File: config.mk
export PLATFORM = ihp-sg13g2
export DESIGN_NAME = rggen_register_access_controller
export DESIGN_NICKNAME = d
export VERILOG_FILES = /design/src/rtl/rggen_register_access_controller.sv
export SDC_FILE = /design/constraint.sdc
export NUM_CORES = 1
export LEC_CHECK = 0
export ABC_AREA = 1
export BUFFER_PORTS_ARGS = -buffer_cell sg13g2_buf_2
export CAP_MARGIN = 20
export CORE_ASPECT_RATIO = 1.75
export CORE_MARGIN = 25
export CORE_UTILIZATION = 51
export DETAILED_ROUTE_END_ITERATION = 16
export PLACE_DENSITY = 0.88
export SLEW_MARGIN = 0
export SYNTH_ARGS = -nofsm -noshare
export SYNTH_HDL_FRONTEND = slang
export SYNTH_SLANG_ARGS = --single-unit
export TNS_END_PERCENT = 1
File: constraint.sdc
create_clock -name i_clk -period 3.9 [get_ports i_clk]
set_input_delay 0.39 -clock i_clk [delete_from_list [all_inputs] [get_ports i_clk]]
set_output_delay 0.39 -clock i_clk [all_outputs]
set_load 0.005 [all_outputs]
File: src/rtl/rggen_register_access_controller.sv
`default_nettype none
// ============================================================================
// Module   : rggen_register_access_controller
// Brief    : Bus-side front end for bit-field stages. Accepts one register
//            access at a time, decodes the byte address, issues a one-cycle
//            bit-field strobe and returns read data with an OKAY/ERROR status.
// Revision : 1.0 - initial release
// ============================================================================
module rggen_register_access_controller #(
    parameter int          WIDTH         = 32,
    parameter int          REGISTERS     = 4,
    parameter int          ADDRESS_WIDTH = 8,
    parameter int unsigned BASE_ADDRESS  = 0
) (
    input  logic                       i_clk,
    input  logic                       i_rst,
    input  logic                       i_request_valid,
    output logic                       o_request_ready,
    input  logic [ADDRESS_WIDTH-1:0]   i_address,
    input  logic                       i_write,
    input  logic [WIDTH-1:0]           i_write_data,
    input  logic [WIDTH/8-1:0]         i_strobe,
    output logic                       o_response_valid,
    input  logic                       i_response_ready,
    output logic [WIDTH-1:0]           o_read_data,
    output logic                       o_error,
    output logic                       o_bit_field_valid,
    output logic [REGISTERS-1:0]       o_select,
    output logic [WIDTH-1:0]           o_read_mask,
    output logic [WIDTH-1:0]           o_write_mask,
    output logic [WIDTH-1:0]           o_write_data,
    input  logic [REGISTERS*WIDTH-1:0] i_read_data
);

    localparam int                     c_BYTES       = WIDTH / 8;
    localparam logic [ADDRESS_WIDTH-1:0] c_BASE      = ADDRESS_WIDTH'(BASE_ADDRESS);
    localparam logic [ADDRESS_WIDTH-1:0] c_BYTES_A   = ADDRESS_WIDTH'(c_BYTES);
    localparam logic [ADDRESS_WIDTH:0]   c_REGS_EXT  = (ADDRESS_WIDTH+1)'(REGISTERS);

    typedef enum logic [1:0] {
        IDLE    = 2'd0,
        ACCESS  = 2'd1,
        RESPOND = 2'd2
    } state_e;

    state_e                     r_state;
    state_e                     w_next_state;

    logic [ADDRESS_WIDTH-1:0]   r_address;
    logic                       r_write;
    logic [WIDTH-1:0]           r_write_data;
    logic [c_BYTES-1:0]         r_strobe;
    logic [WIDTH-1:0]           r_read_data;
    logic                       r_error;

    logic [ADDRESS_WIDTH-1:0]   w_offset;
    logic [ADDRESS_WIDTH-1:0]   w_index;
    logic                       w_underflow;
    logic                       w_in_range;
    logic                       w_misaligned;
    logic                       w_error;
    logic [REGISTERS-1:0]       w_onehot;
    logic [WIDTH-1:0]           w_selected;
    logic [WIDTH-1:0]           w_strobe_mask;
    logic                       w_accept;

    // Address decode works on the captured address so that strobe-time
    // outputs never depend combinationally on the request channel.
    assign w_offset     = r_address - c_BASE;
    assign w_index      = w_offset / c_BYTES_A;
    assign w_underflow  = (r_address < c_BASE);
    assign w_in_range   = ({1'b0, w_index} < c_REGS_EXT);
    assign w_misaligned = ((w_offset % c_BYTES_A) != '0);
    assign w_error      = w_underflow | ~w_in_range | w_misaligned;

    generate
        for (genvar k = 0; k < REGISTERS; k++) begin : g_select
            assign w_onehot[k] = (w_index == ADDRESS_WIDTH'(k)) & w_in_range;
        end
        for (genvar b = 0; b < c_BYTES; b++) begin : g_write_mask
            assign w_strobe_mask[b*8 +: 8] = {8{r_strobe[b]}};
        end
    endgenerate

    // Read-data mux: OR of the slices gated by the one-hot select.
    always_comb begin
        w_selected = '0;
        for (int k = 0; k < REGISTERS; k++) begin
            if (w_onehot[k]) begin
                w_selected = w_selected | i_read_data[k*WIDTH +: WIDTH];
            end
        end
    end

    assign w_accept = o_request_ready & i_request_valid;

    // State register.
    always_ff @(posedge i_clk or posedge i_rst) begin
        if (i_rst) begin
            r_state <= IDLE;
        end else begin
            r_state <= w_next_state;
        end
    end

    // Next-state decode and strobe-side outputs, all derived from registers.
    always_comb begin
        w_next_state      = r_state;
        o_request_ready   = 1'b0;
        o_response_valid  = 1'b0;
        o_bit_field_valid = 1'b0;
        o_select          = '0;
        o_read_mask       = '0;
        o_write_mask      = '0;
        case (r_state)
            IDLE: begin
                o_request_ready = ~i_rst;
                if (i_request_valid) begin
                    w_next_state = ACCESS;
                end
            end
            ACCESS: begin
                o_bit_field_valid = ~w_error;
                if (!w_error) begin
                    o_select = w_onehot;
                end
                if (r_write) begin
                    o_write_mask = w_strobe_mask;
                end else begin
                    o_read_mask = '1;
                end
                w_next_state = RESPOND;
            end
            RESPOND: begin
                o_response_valid = 1'b1;
                if (i_response_ready) begin
                    w_next_state = IDLE;
                end
            end
            default: begin
                w_next_state = IDLE;
            end
        endcase
    end

    // Request capture on the accepting edge.
    always_ff @(posedge i_clk or posedge i_rst) begin
        if (i_rst) begin
            r_address    <= '0;
            r_write      <= 1'b0;
            r_write_data <= '0;
            r_strobe     <= '0;
        end else if (w_accept) begin
            r_address    <= i_address;
            r_write      <= i_write;
            r_write_data <= i_write_data;
            r_strobe     <= i_strobe;
        end
    end

    // Response capture at the end of ACCESS (pre-update field value), cleared
    // once the response has been consumed.
    always_ff @(posedge i_clk or posedge i_rst) begin
        if (i_rst) begin
            r_read_data <= '0;
            r_error     <= 1'b0;
        end else if (r_state == ACCESS) begin
            r_read_data <= (!r_write && !w_error) ? w_selected : '0;
            r_error     <= w_error;
        end else if ((r_state == RESPOND) && i_response_ready) begin
            r_read_data <= '0;
            r_error     <= 1'b0;
        end
    end

    assign o_read_data  = r_read_data;
    assign o_error      = r_error;
    assign o_write_data = r_write_data;

endmodule
`default_nettype wire

# After elaboration in Yosys (flattened, before gate mapping)
# Index checks and enable logic that the tools add are counted.
[op_classes] reduce_logical=9 n_eq_ne=7 n_div=0 n_lt_le_gt_ge=1 n_shift=0 multipliers=0 addsub=0 muxes=21 bitwise=12
[op_table] operator="two-way mux 32 bit" n=11
[op_table] operator="OR 32 bit" n=3
[op_table] operator="equality test 6 x 2 -> 1 bit, second input constant" n=2
[op_table] operator="zero test 8 bit" n=1
[op_table] operator="two-way mux 4 bit" n=2
[op_table] operator="nonzero test 8 bit" n=1
[op_table] operator="equality test 6 x 1 -> 1 bit, second input constant" n=1
[op_table] operator="< comparator 6 x 3 -> 1 bit, second input constant" n=1
[op_table] operator="one-hot mux 2 bit (3 select lines)" n=1
[op_table] operator="bitwise AND 1 bit" n=5
[op_table] operator="two-way mux 1 bit" n=5
[op_table] operator="two-way mux 2 bit" n=2
[op_table] operator="!= test 2 bit, second input constant" n=2
[op_table] operator="inverter 1 bit" n=3
[op_table] operator="equality test 2 x 1 -> 1 bit, second input constant" n=1
[op_table] operator="equality test 2 bit, second input constant" n=1
[op_table] operator="logical AND 1 bit" n=2
[op_table] operator="zero test 1 bit" n=2
[op_table] operator="zero test 2 bit" n=1
[op_table] operator="AND reduction 2 bit" n=1
[op_table] operator="nonzero test 2 bit" n=1
[op_table] operator="OR 1 bit" n=1
[totals] register_bits=80 elab_cells=57 ramBits=0 out_inout_bits=136 mem_count=0 romBits=0 latchBits=0

# Logic depth before layout (Yosys ltp)
# Gate-level depths: netlist of run 1.
[logic_depth] depth_word=11 depth_mapped=10

# Least setup slack after synthesis of run 1
# No wires, ideal clock.
[synth_timing] path_type="reg-to-output" startpoint="reg r_state[0]" endpoint="out o_read_mask[10]" path_stages_with_launch=6 path_slack_ns=2.486 path_buffers=1 arrival_ns=1.024 path_cell_list="dfrbpq_1 -> inv_4 -> nor2_2 -> inv_2 -> nor2_1 -> buf_1"
[synth_between] elab_chain_len=2
[synth_lines] item="start: declaration" line="46" source="state_e r_state;"
[synth_lines] item="start signal: assignment" line="102" source="r_state <= w_next_state;"
[synth_lines] item="equality test 2 x 1 -> 1 bit" line="115" source="case (r_state)"
[synth_lines] item="two-way mux 32 bit" line="115"
[synth_lines] item="end: declaration" line="29" source="output logic [WIDTH-1:0] o_read_mask,"
# Every way passes these cells.

# Worst setup path after layout of run 1
[layout_timing] startpoint="reg r_state[0]" endpoint="out o_read_mask[5]"
# Same word-level chain as after synthesis.

==> results of run 1 <==
cell families (layout without fill, tap and decap cells):
kind of cell / after synthesis / in the layout / share of synthesized area
compound gates: 7 / 7 / 0.00679
buf+inv: 242 / 542 / 0.176
mux: 40 / 40 / 0.0776
flops: 80 / 80 / 0.419
simple gates: 352 / 352 / 0.320
path summary, 6_finish.rpt:
check,startpoint,end,depth (start not counted)
max,r_state[0],o_read_mask[5],8
min,i_strobe[1],r_strobe[1],3
max reg2reg,r_state[0],o_read_data[1],11
min reg2reg,o_read_data[24],o_read_data[24],2
max in group asynchronous,i_rst,o_write_data[3],6
min in group asynchronous,i_rst,r_state[0],2
stage by stage:
stage	cells	setup slack (ns)	area, um^2	utilization
6_report	1021	1.99	12600	0.711
5_1_grt	1021	1.81	12600	0.711
4_1_cts	1021	1.95	12600	0.711
3_5_place_dp	1004	2.17	11800	0.669
3_3_place_gp	1004	2.19	11800	0.669
2_1_floorplan	721	1.91	9350	-
registers in the layout (all words and copies together), names as in the netlist:
name / count
o_write_data: 32
r_state: 2
o_error: 1
r_address: 8
o_read_data: 32
r_write: 1
r_strobe: 4
cell usage after synthesis, drive strengths merged:
cell / number / area share
inv: 140 / 0.082
nand2: 134 / 0.12
nor3: 134 / 0.13
buf: 102 / 0.094
dfrbpq: 80 / 0.42
nor2: 79 / 0.063
mux2: 40 / 0.078
a21oi: 7 / 0.0068
nand3: 2 / 0.0019
and3: 1 / 0.0014
nand2b: 1 / 0.00097
nor2b: 1 / 0.00097
critical path, cell delays in order (launching register included):
cell	delay, ns
dfrbpq_1	0.24
inv_4	0.04
nor2_2	0.09
inv_2	0.06
nor2_1	0.19
buf_1	0.18
buf_1	0.16
buf_1	0.16
buf_2	0.11
layer usage:
layer,share of wire,global-route usage
Metal3,0.46,0.167
Metal5,0,0
Metal4,0.030,0.00472
Metal2,0.51,0.265
area by class of cell:
| type | count | area (um^2) | area share |
|---|---|---|---|
| multi-input combinational | 399 | 3780 | 0.301 |
| inverter | 140 | 769 | 0.0612 |
| sequential | 80 | 3920 | 0.312 |
| clock buffer | 17 | 749 | 0.0596 |
| timing repair buffer | 385 | 3360 | 0.267 |
power groups by stage:
stage	Sequential, uW	Clock, uW	Combinational [uW]
after floorplan	1520	0	531
after global placement	1530	0	911
after detailed placement	1540	0	934
after CTS	1530	879	934
after global routing	1550	910	1020
final	1530	871	930
==> metrics.md, run 1 <==
| Metric | Value |
|---|---|
| Worst hold margin | 0.275 ns |
| # fillers | 861 |
| Layout Area Growth over Synthesis | 34.5% |
| Vias in the first global route | 5337 |
| Status | finished, violations left |
| Row cnt | 46 |
| Post-synthesis sequential area ratio | 0.419 |
| Pwr Density | 265 nW/um^2 |
| Setup_tns | 0 ns |
| WL Metal4 | 818 um |
| Largest net degree at the start of global routing | 17 |
| Sw frac | 0.253 |
| Final Total Pwr | 3330 uW |
| Crit-path max FO | 8 |
| Peak supply drop | 3620 uV |
| WL per Instance | 27.1 um |
| Clk root buf | buf_8 |
| Die area | 34900 um^2 |
| Worst-path clk slew | 0.03 ns |
| Share of power burned in registers | 0.459 |
| WL Metal2 | 14.1 mm |
| YS warnings | 1 |
| Internal power | 2490 uW |
| Skew final | 0.00729 ns |
| Routability cong. | 0.600 |
| Most frequent cells in the layout | 312 x buf_2, 138 x inv_1, 133 x nor3_1 |
| Slew Limit Fails | 0 |
| CTS Hold Bufs | 0 |
| Synthesized area | 9350 um^2 |
| Nets | 1200 |
| Psw | 844 uW |
| GRT overflow | 0 |
| Vias per cell | 5.10 |
| Final wirelength | 27.7 mm |
| CTS tree | done |
| Crit path kind | flip-flop to output pin |
| Combinational power share | 0.279 |
| Initial core utilization | 0.528 |
| Flops & latches, synth | 80 |
| Die Y | 229 um |
| DR vias | 5207 |
| Pleak | 0.413 uW |
| Die width | 152 um |
| Tapcell Cnt | 0 |
| Slew margin rel. | 0.852 |
| Crit path time final | 1.91 ns |
| Total core area | 17700 um^2 |
| Max Buffers Root-to-Sink | 2 |
| # DRC | 0 |
| Share of layout cells above drive strength 1 | 0.372 |
| Most common cell after layout, fill and taps aside | buf_2 |
| # setup viols final | 0 |
| Crit path arrival time | 1.52 ns |
| Max-cap violations | 0 |
| Initial antenna violation count | 0 |
| Crit share post-route | 0.489 |
| Reg-to-reg slack, setup | 2.19 ns |
| Startpoint types | flip-flop |
| Port buffer count | 312 |
| Clock power share | 0.262 |
| Violated checks | max-fanout violations |
| Max-fanout violation count | 1 |
| H-tree level count | 4 |
| Clock Latency Late Sink | 0.29 ns |
| Resize count post-CTS | 0 |
| I/O pin count | 313 |
| Least-Margin Pin Slew | 0.372 ns |
| RSZ-0062 raised after global routing | false |
| Synth cell types | 20 |
| Ant diodes | 0 |
| DR pass1 iterations | 5 |
| Post-route ant nets | 0 |
| Worst Hold Class | input pin to flip-flop |
| Final Hold Viols | 0 |
| Clock buffer count from CTS | 17 |
| CTS Sinks | 80 |
| Gate Count Post-Synth | 721 |
| WL Metal3 | 12.8 mm |
| Syn_area_per_cell | 13.0 um^2 |
| First-pass GRT wire length | 40.2 mm |
| Initial DRC Count | 365 |
| Mapped Nets | 898 |
| CP Data Required Time | 3.51 ns |
| Hpwl dp | 24.1 mm |
| Total GRT Usage | 0.106 |
| Critical Path End Type | output pin |
| Fmax | 525 MHz |
| Setup Buffers After CTS | 0 |
Note: power is estimated with default switching activity, not from simulation.
==> inputs of run 2 (changes only) <==
Settings changed: CORE_UTILIZATION 51 to 43, PLACE_DENSITY 0.88 to 0.79.
Clock period 3.9 ns to 1.7 ns, I/O delays scaled along.
==> run 2 against run 1 <==
The flow still finishes with violations (max-fanout violations). Count of clock-buffer cells in the layout is the same. Clock power grew 130%. Sequential power grew 130%. Via count grew 0.15%. Critical path depth shrank 2. Critical endpoint is now o_select[2]. Largest cell class unchanged.
==> metrics.md, run 2 (synthesized netlist as in run 1, its figures left out) <==
| Metric | Value |
|---|---|
| Register area | 3920 um^2 (unchanged) |
| CTS tree | done |
| CP Data Required Time | 1.53 ns (-1.98 ns) |
| Multi-input logic area | 3780 um^2 (about the same) |
| DR vias | 5215 (+0.15%) |
| Final wirelength | 27.9 mm (+0.73%) |
| Row cnt | 51 (+11%) |
| Tapcell Cnt | 0 (unchanged) |
| Least-Margin Pin Slew | 0.366 ns (-0.00523 ns) |
| Sw frac | 0.252 (-0.000899) |
| WL Metal2 | 15.0 mm (+7.0%) |
| CTS Hold Bufs | 0 (unchanged) |
| Slew Limit Fails | 0 (unchanged) |
| Ant diodes | 0 (unchanged) |
| Combinational power share | 0.288 (+0.009) |
| CTS Sinks | 80 (unchanged) |
| DR pass1 iterations | 4 (-1) |
| Pleak | 0.622 uW (+51%) |
| Port buffer count | 312 (unchanged) |
| # fillers | 1199 (+39%) |
| Setup_tns | 0 ns (unchanged) |
| Setup Buffers After CTS | 0 (unchanged) |
| Crit path kind | flip-flop to output pin |
| Crit path time final | 1.58 ns |
| H-tree level count | 4 (unchanged) |
| Vias in the first global route | 5335 (-0.037%) |
| Startpoint types | flip-flop |
| RSZ-0062 raised after global routing | true |
| Reg-to-reg slack, setup | 0.28 ns (-1.91 ns) |
| Worst-path clk slew | 0.03 ns (about the same) |
| Max-cap violations | 0 (unchanged) |
| Post-route ant nets | 0 (unchanged) |
| I/O pin count | 313 (unchanged) |
| Max-fanout violation count | 1 (unchanged) |
| Final Hold Viols | 0 (unchanged) |
| Die width | 161 um (+6.0%) |
| WHS Endpoint | r_strobe[2] |
| Fin area | 12800 um^2 (+1.7%) |
| WL Metal3 | 12.4 mm (-3.3%) |
| Internal power | 5790 uW (+130%) |
| Peak supply drop | 11700 uV (+220%) |
| Status | finished, violations left |
| Clock power share | 0.258 (-0.004) |
| Crit-path max FO | 7 (-1) |
| Slew margin rel. | 0.854 (+0.00208) |
| Critical Path End Type | output pin |
| Total core area | 21400 um^2 (+21%) |
| Die area | 39600 um^2 (+13%) |
| R2R depth | 9 (-2) |
| Psw | 1960 uW (+130%) |
| Max Buffers Root-to-Sink | 2 (unchanged) |
| Most common cell after layout, fill and taps aside | buf_2 |
| Die Y | 245 um (+7.0%) |
| Worst Hold Class | input pin to flip-flop |
| Nets | 1214 (+1.2%) |
| Reg2reg end | o_read_data[26] |
| Share of layout cells above drive strength 1 | 0.389 (+0.0172) |
| R2r startpoint | r_state[0] |
| Crit share post-route | 0.932 |
| Initial core utilization | 0.437 (-0.0910) |
| First-pass GRT wire length | 40.0 mm (-0.59%) |
| Crit path arrival time | 1.41 ns (-0.11 ns) |
| DP Area | 12000 um^2 (+1.8%) |
| Hold path start | i_strobe[2] |
| Pwr Density | 605 nW/um^2 (+130%) |
| Fmax | 631 MHz |
| Violated checks | max-fanout violations |
| Routability cong. | 0.612 (+1.9%) |
| WL Metal4 | 464 um (-43%) |
| Initial DRC Count | 302 (-17%) |
| GRT overflow | 0 (unchanged) |
| Clock Latency Late Sink | 0.29 ns (about the same) |
| Initial antenna violation count | 0 (unchanged) |
| Hpwl dp | 24.4 mm (+1.1%) |
| Vias per cell | 5.04 (-1.2%) |
| Resize count post-CTS | 1 (+1) |
| Hold path cells | 3 (unchanged) |
| Largest net degree at the start of global routing | 17 (unchanged) |
| Total GRT Usage | 0.0929 (-0.0134) |
| Clk root buf | buf_8 |
| Skew final | 0.00496 ns (-0.00233 ns) |
| WL per Instance | 26.9 um (-0.63%) |
| Layout Area Growth over Synthesis | 36.9% |
| Share of power burned in registers | 0.454 (-0.005) |
| # DRC | 0 (unchanged) |
| Clock buffer count from CTS | 17 (unchanged) |
| # setup viols final | 0 (unchanged) |
| Most frequent cells in the layout | 323 x buf_2, 137 x inv_1, 133 x nor3_1 |
[run 2: cell count changes in the layout (fill, tap and decap cells not counted), sizes merged]
cell | previous run | this run
buf | 402 | 416
[run 2: per-stage QoR]
stage	total power (uW)	hold WS, ns	util	worst slack (ns)	instances
5_1_grt	8110	0.0316	0.599	-0.0232	1035
4_1_cts	7810	0.0309	0.599	0.0875	1035
3_3_place_gp	5730	0.279	0.563	0.334	1018
3_5_place_dp	5790	0.285	0.563	0.273	1018
6_report	7740	0.0560	0.599	0.116	1035
2_1_floorplan	4700	0.269	-	0.506	721
[run 2: area by class of cell]
class,instances,area share
Inverter,140,0.0603
Clock buffer,17,0.0586
Sequential cell,80,0.306
Timing Repair Buffer,399,0.279
Multi-Input combinational cell,399,0.296
[run 2: how the worst max path moves through the flow]
stage	slack [ns]	endpoint	start	cells after the start
3_3_place_gp	0.33	o_read_data[22]	r_state[0]	9
3_5_place_dp	0.27	o_read_data[26]	r_state[0]	9
2_1_floorplan	0.51	o_read_mask[10]	r_state[0]	5
6_report	0.12	o_select[2]	r_address[4]	6
5_1_grt	-0.02	o_select[0]	r_address[5]	6
4_1_cts	0.09	o_read_mask[28]	r_state[0]	9
[run 2: per-layer routing]
layer | part of all wire | vias to the layer above | GRT usage
Metal5 | 0 | - | 0
Metal4 | 0.017 | 0 | 0
Metal3 | 0.44 | 80 | 0.146
Metal2 | 0.54 | 2304 | 0.234
Metal1 | - | 2831 | -
[run 2: critical path, stage by stage (launching register included)]
cell,delay (ns)
dfrbpq_1,0.18
nor2_2,0.08
nand3_1,0.32
buf_2,0.20
buf_1,0.12
nor3_1,0.12
buf_2,0.11
[run 2: power by group through the flow]
stage	logic, uW	registers [uW]	clock network (uW)
after global routing	2440	3570	2090
after floorplan	1220	3490	0
after global placement	2210	3520	0
final	2230	3520	2000
after detailed placement	2250	3540	0
after CTS	2250	3530	2030
==> inputs of run 3 (changes only) <==
==> constraint.sdc (replaced) <==
create_clock -name i_clk -period 1.7 [get_ports i_clk]
set_input_delay 0.17 -clock i_clk [delete_from_list [all_inputs] [get_ports i_clk]]
set_output_delay 0.17 -clock i_clk [all_outputs]
set_load 0.02 [all_outputs]
==> run 3 against run 2 <==
The run still ends with max-fanout violations unresolved. Maximum frequency rose by 2.5%. Non-clock buffer count increased by 3. Cell count up 0.29%. Global-route usage is 0.17 points higher. Sequential share of layout area is essentially flat. Utilization is 0.051 points higher. Register-to-register slack improved by 0.04 ns. Critical endpoint is now o_select[1]. Largest power group unchanged.
==> metrics.md, run 3 (synthesized netlist as in run 1, its figures left out) <==
| Metric | Value |
|---|---|
| R2R depth | 10 (+1) |
| Max Buffers Root-to-Sink | 2 (unchanged) |
| Final wirelength | 28.1 mm (+0.94%) |
| Critical Path End Type | output pin |
| Port buffer count | 312 (unchanged) |
| Violated checks | max-fanout violations |
| Peak supply drop | 7640 uV (-34%) |
| Pre-CTS setup slack | 0.282 ns (+0.00933 ns) |
| Setup_tns | 0 ns (unchanged) |
| Hold path cells | 3 (unchanged) |
| Nets | 1217 (+0.25%) |
| RSZ-0062 raised after global routing | false |
| Worst hold margin | 0.0542 ns (-0.00188 ns) |
| Layout Area Growth over Synthesis | 37.0% (about the same) |
| Slew Limit Fails | 0 (unchanged) |
| Worst Hold Class | input pin to flip-flop |
| Reg-to-reg slack, setup | 0.32 ns (+0.04 ns) |
| Non-Filler Instances | 1038 (+0.29%) |
| Crit-path max FO | 8 (+1) |
| Tapcell Cnt | 0 (unchanged) |
| Crit path arrival time | 1.38 ns (-0.03 ns) |
| Fmax | 647 MHz (+2.5%) |
| Reg2reg end | o_read_data[13] |
| Most common cell after layout, fill and taps aside | buf_2 |
| Crit path time final | 1.55 ns (-0.0381 ns) |
| Final Hold Viols | 0 (unchanged) |
| Clk root buf | buf_8 |
| Max-fanout violation count | 1 (unchanged) |
| DR pass1 iterations | 4 (unchanged) |
| Startpoint types | flip-flop |
| # DRC | 0 (unchanged) |
| Die area | 39600 um^2 (unchanged) |
| # setup viols final | 0 (unchanged) |
| Multi-input logic area | 3780 um^2 (unchanged) |
| CP Data Required Time | 1.53 ns (about the same) |
| CTS Hold Bufs | 0 (unchanged) |
| WHS Endpoint | r_strobe[1] |
| Hold path start | i_strobe[1] |
| Total core area | 21400 um^2 (unchanged) |
| Post-route ant nets | 0 (unchanged) |
| Final Total Pwr | 8190 uW (+5.7%) |
| Initial DRC Count | 357 (+18%) |
| Skew final | 0.00333 ns (-0.00163 ns) |
| Least-Margin Pin Slew | 0.341 ns (-0.0252 ns) |
| Crit path kind | flip-flop to output pin |
| Routability cong. | 0.618 (+1.0%) |
| Pwr Density | 639 nW/um^2 (+5.7%) |
| DR vias | 5252 (+0.71%) |
| Pleak | 0.617 uW (-0.78%) |
| CTS Sinks | 80 (unchanged) |
| Total GRT Usage | 0.0946 (+0.00173) |
| H-tree level count | 4 (unchanged) |
| Die Y | 245 um (unchanged) |
| CTS tree | done |
| Row cnt | 51 (unchanged) |
| Status | finished, violations left |
| Clock Latency Late Sink | 0.29 ns (about the same) |
| Initial antenna violation count | 0 (unchanged) |
| Max-cap violations | 0 (unchanged) |
| WL per Instance | 27.1 um (+0.65%) |
| Most frequent cells in the layout | 316 x buf_2, 137 x inv_1, 133 x nor3_1 |
| Initial core utilization | 0.437 (unchanged) |
| Die width | 161 um (unchanged) |
| Vias in the first global route | 5373 (+0.71%) |
| R2r startpoint | r_state[0] |
| Share of layout cells above drive strength 1 | 0.381 (-0.00883) |
| Clock buffer count from CTS | 17 (unchanged) |
| Hpwl dp | 24.3 mm (about the same) |
| Vias per cell | 5.06 (+0.42%) |
| Final worst setup slack | 0.154 ns (+0.0381 ns) |
| Worst-path clk slew | 0.03 ns (about the same) |
| Inst Count DP | 1019 (+0.098%) |
| Ant diodes | 0 (unchanged) |
| # fillers | 1200 (+0.083%) |
| Slew margin rel. | 0.864 (+0.0100) |
| GRT overflow | 0 (unchanged) |
| Largest net degree at the start of global routing | 17 (unchanged) |
| I/O pin count | 313 (unchanged) |
| Register area | 3920 um^2 (unchanged) |
| First-pass GRT wire length | 40.6 mm (+1.4%) |
| Crit share post-route | 0.909 (-0.0224) |
==> run 3: cell types whose count changed in the layout (fill, tap and decap cells not counted) <==
cell	previous run	this run
buf_1	66	77
buf_2	323	316
buf_4	8	6
buf_8	3	4
==> run 3: where the power goes <==
part	switching (uW)	total (uW)	internal [uW]
registers	210	3510	3300
clock network	606	2010	1410
logic	1580	2660	1080
total	2400	8190	5790
==> run 3: worst max path at each step <==
stage / start / endpoint / slack (ns) / cells past startpoint
6_report: r_address[4] / o_select[1] / 0.15 / 6
5_1_grt: r_address[4] / o_select[3] / 0.01 / 6
4_1_cts: r_state[0] / o_read_mask[24] / 0.06 / 9
3_5_place_dp: r_state[0] / o_read_mask[24] / 0.28 / 9
3_3_place_gp: r_state[0] / o_read_mask[2] / 0.35 / 9
2_1_floorplan: r_state[0] / o_read_mask[10] / 0.36 / 5
==> run 3: routing by layer <==
metal	vias to the layer above	track usage	wire, um
Metal1	2841	-	-
Metal2	2323	0.239	14900
Metal3	88	0.147	12600
Metal4	0	0.00235	614
Metal5	-	0	0
==> run 3: worst max-delay path: stages (launching register included) <==
cell and delay (ns):
dfrbpq_1 0.18, nor2_2 0.08, nand3_1 0.25, buf_1 0.21, buf_1 0.12, nor3_1 0.11, buf_2 0.13
==> run 3: final cells by class <==
class,count,share of cell area
sequential,80,0.306
multi-input combinational,399,0.296
timing repair buffer,402,0.280
inverter,140,0.0602
clock buffer,17,0.0585
==> run 3: what timing repair did <==
action	4_1_cts	5_1_grt
setup buffers	0	2
endpoints found under the setup margin	8	10
pin swaps	0	1
gates resized for setup	1	3
==> run 3: per-stage QoR <==
stage	utilization	instance area [um^2]
after global routing	0.599	12800
final	0.599	12800
after CTS	0.598	12800
after floorplan	-	9350
after detailed placement	0.563	12000
after global placement	0.563	12000
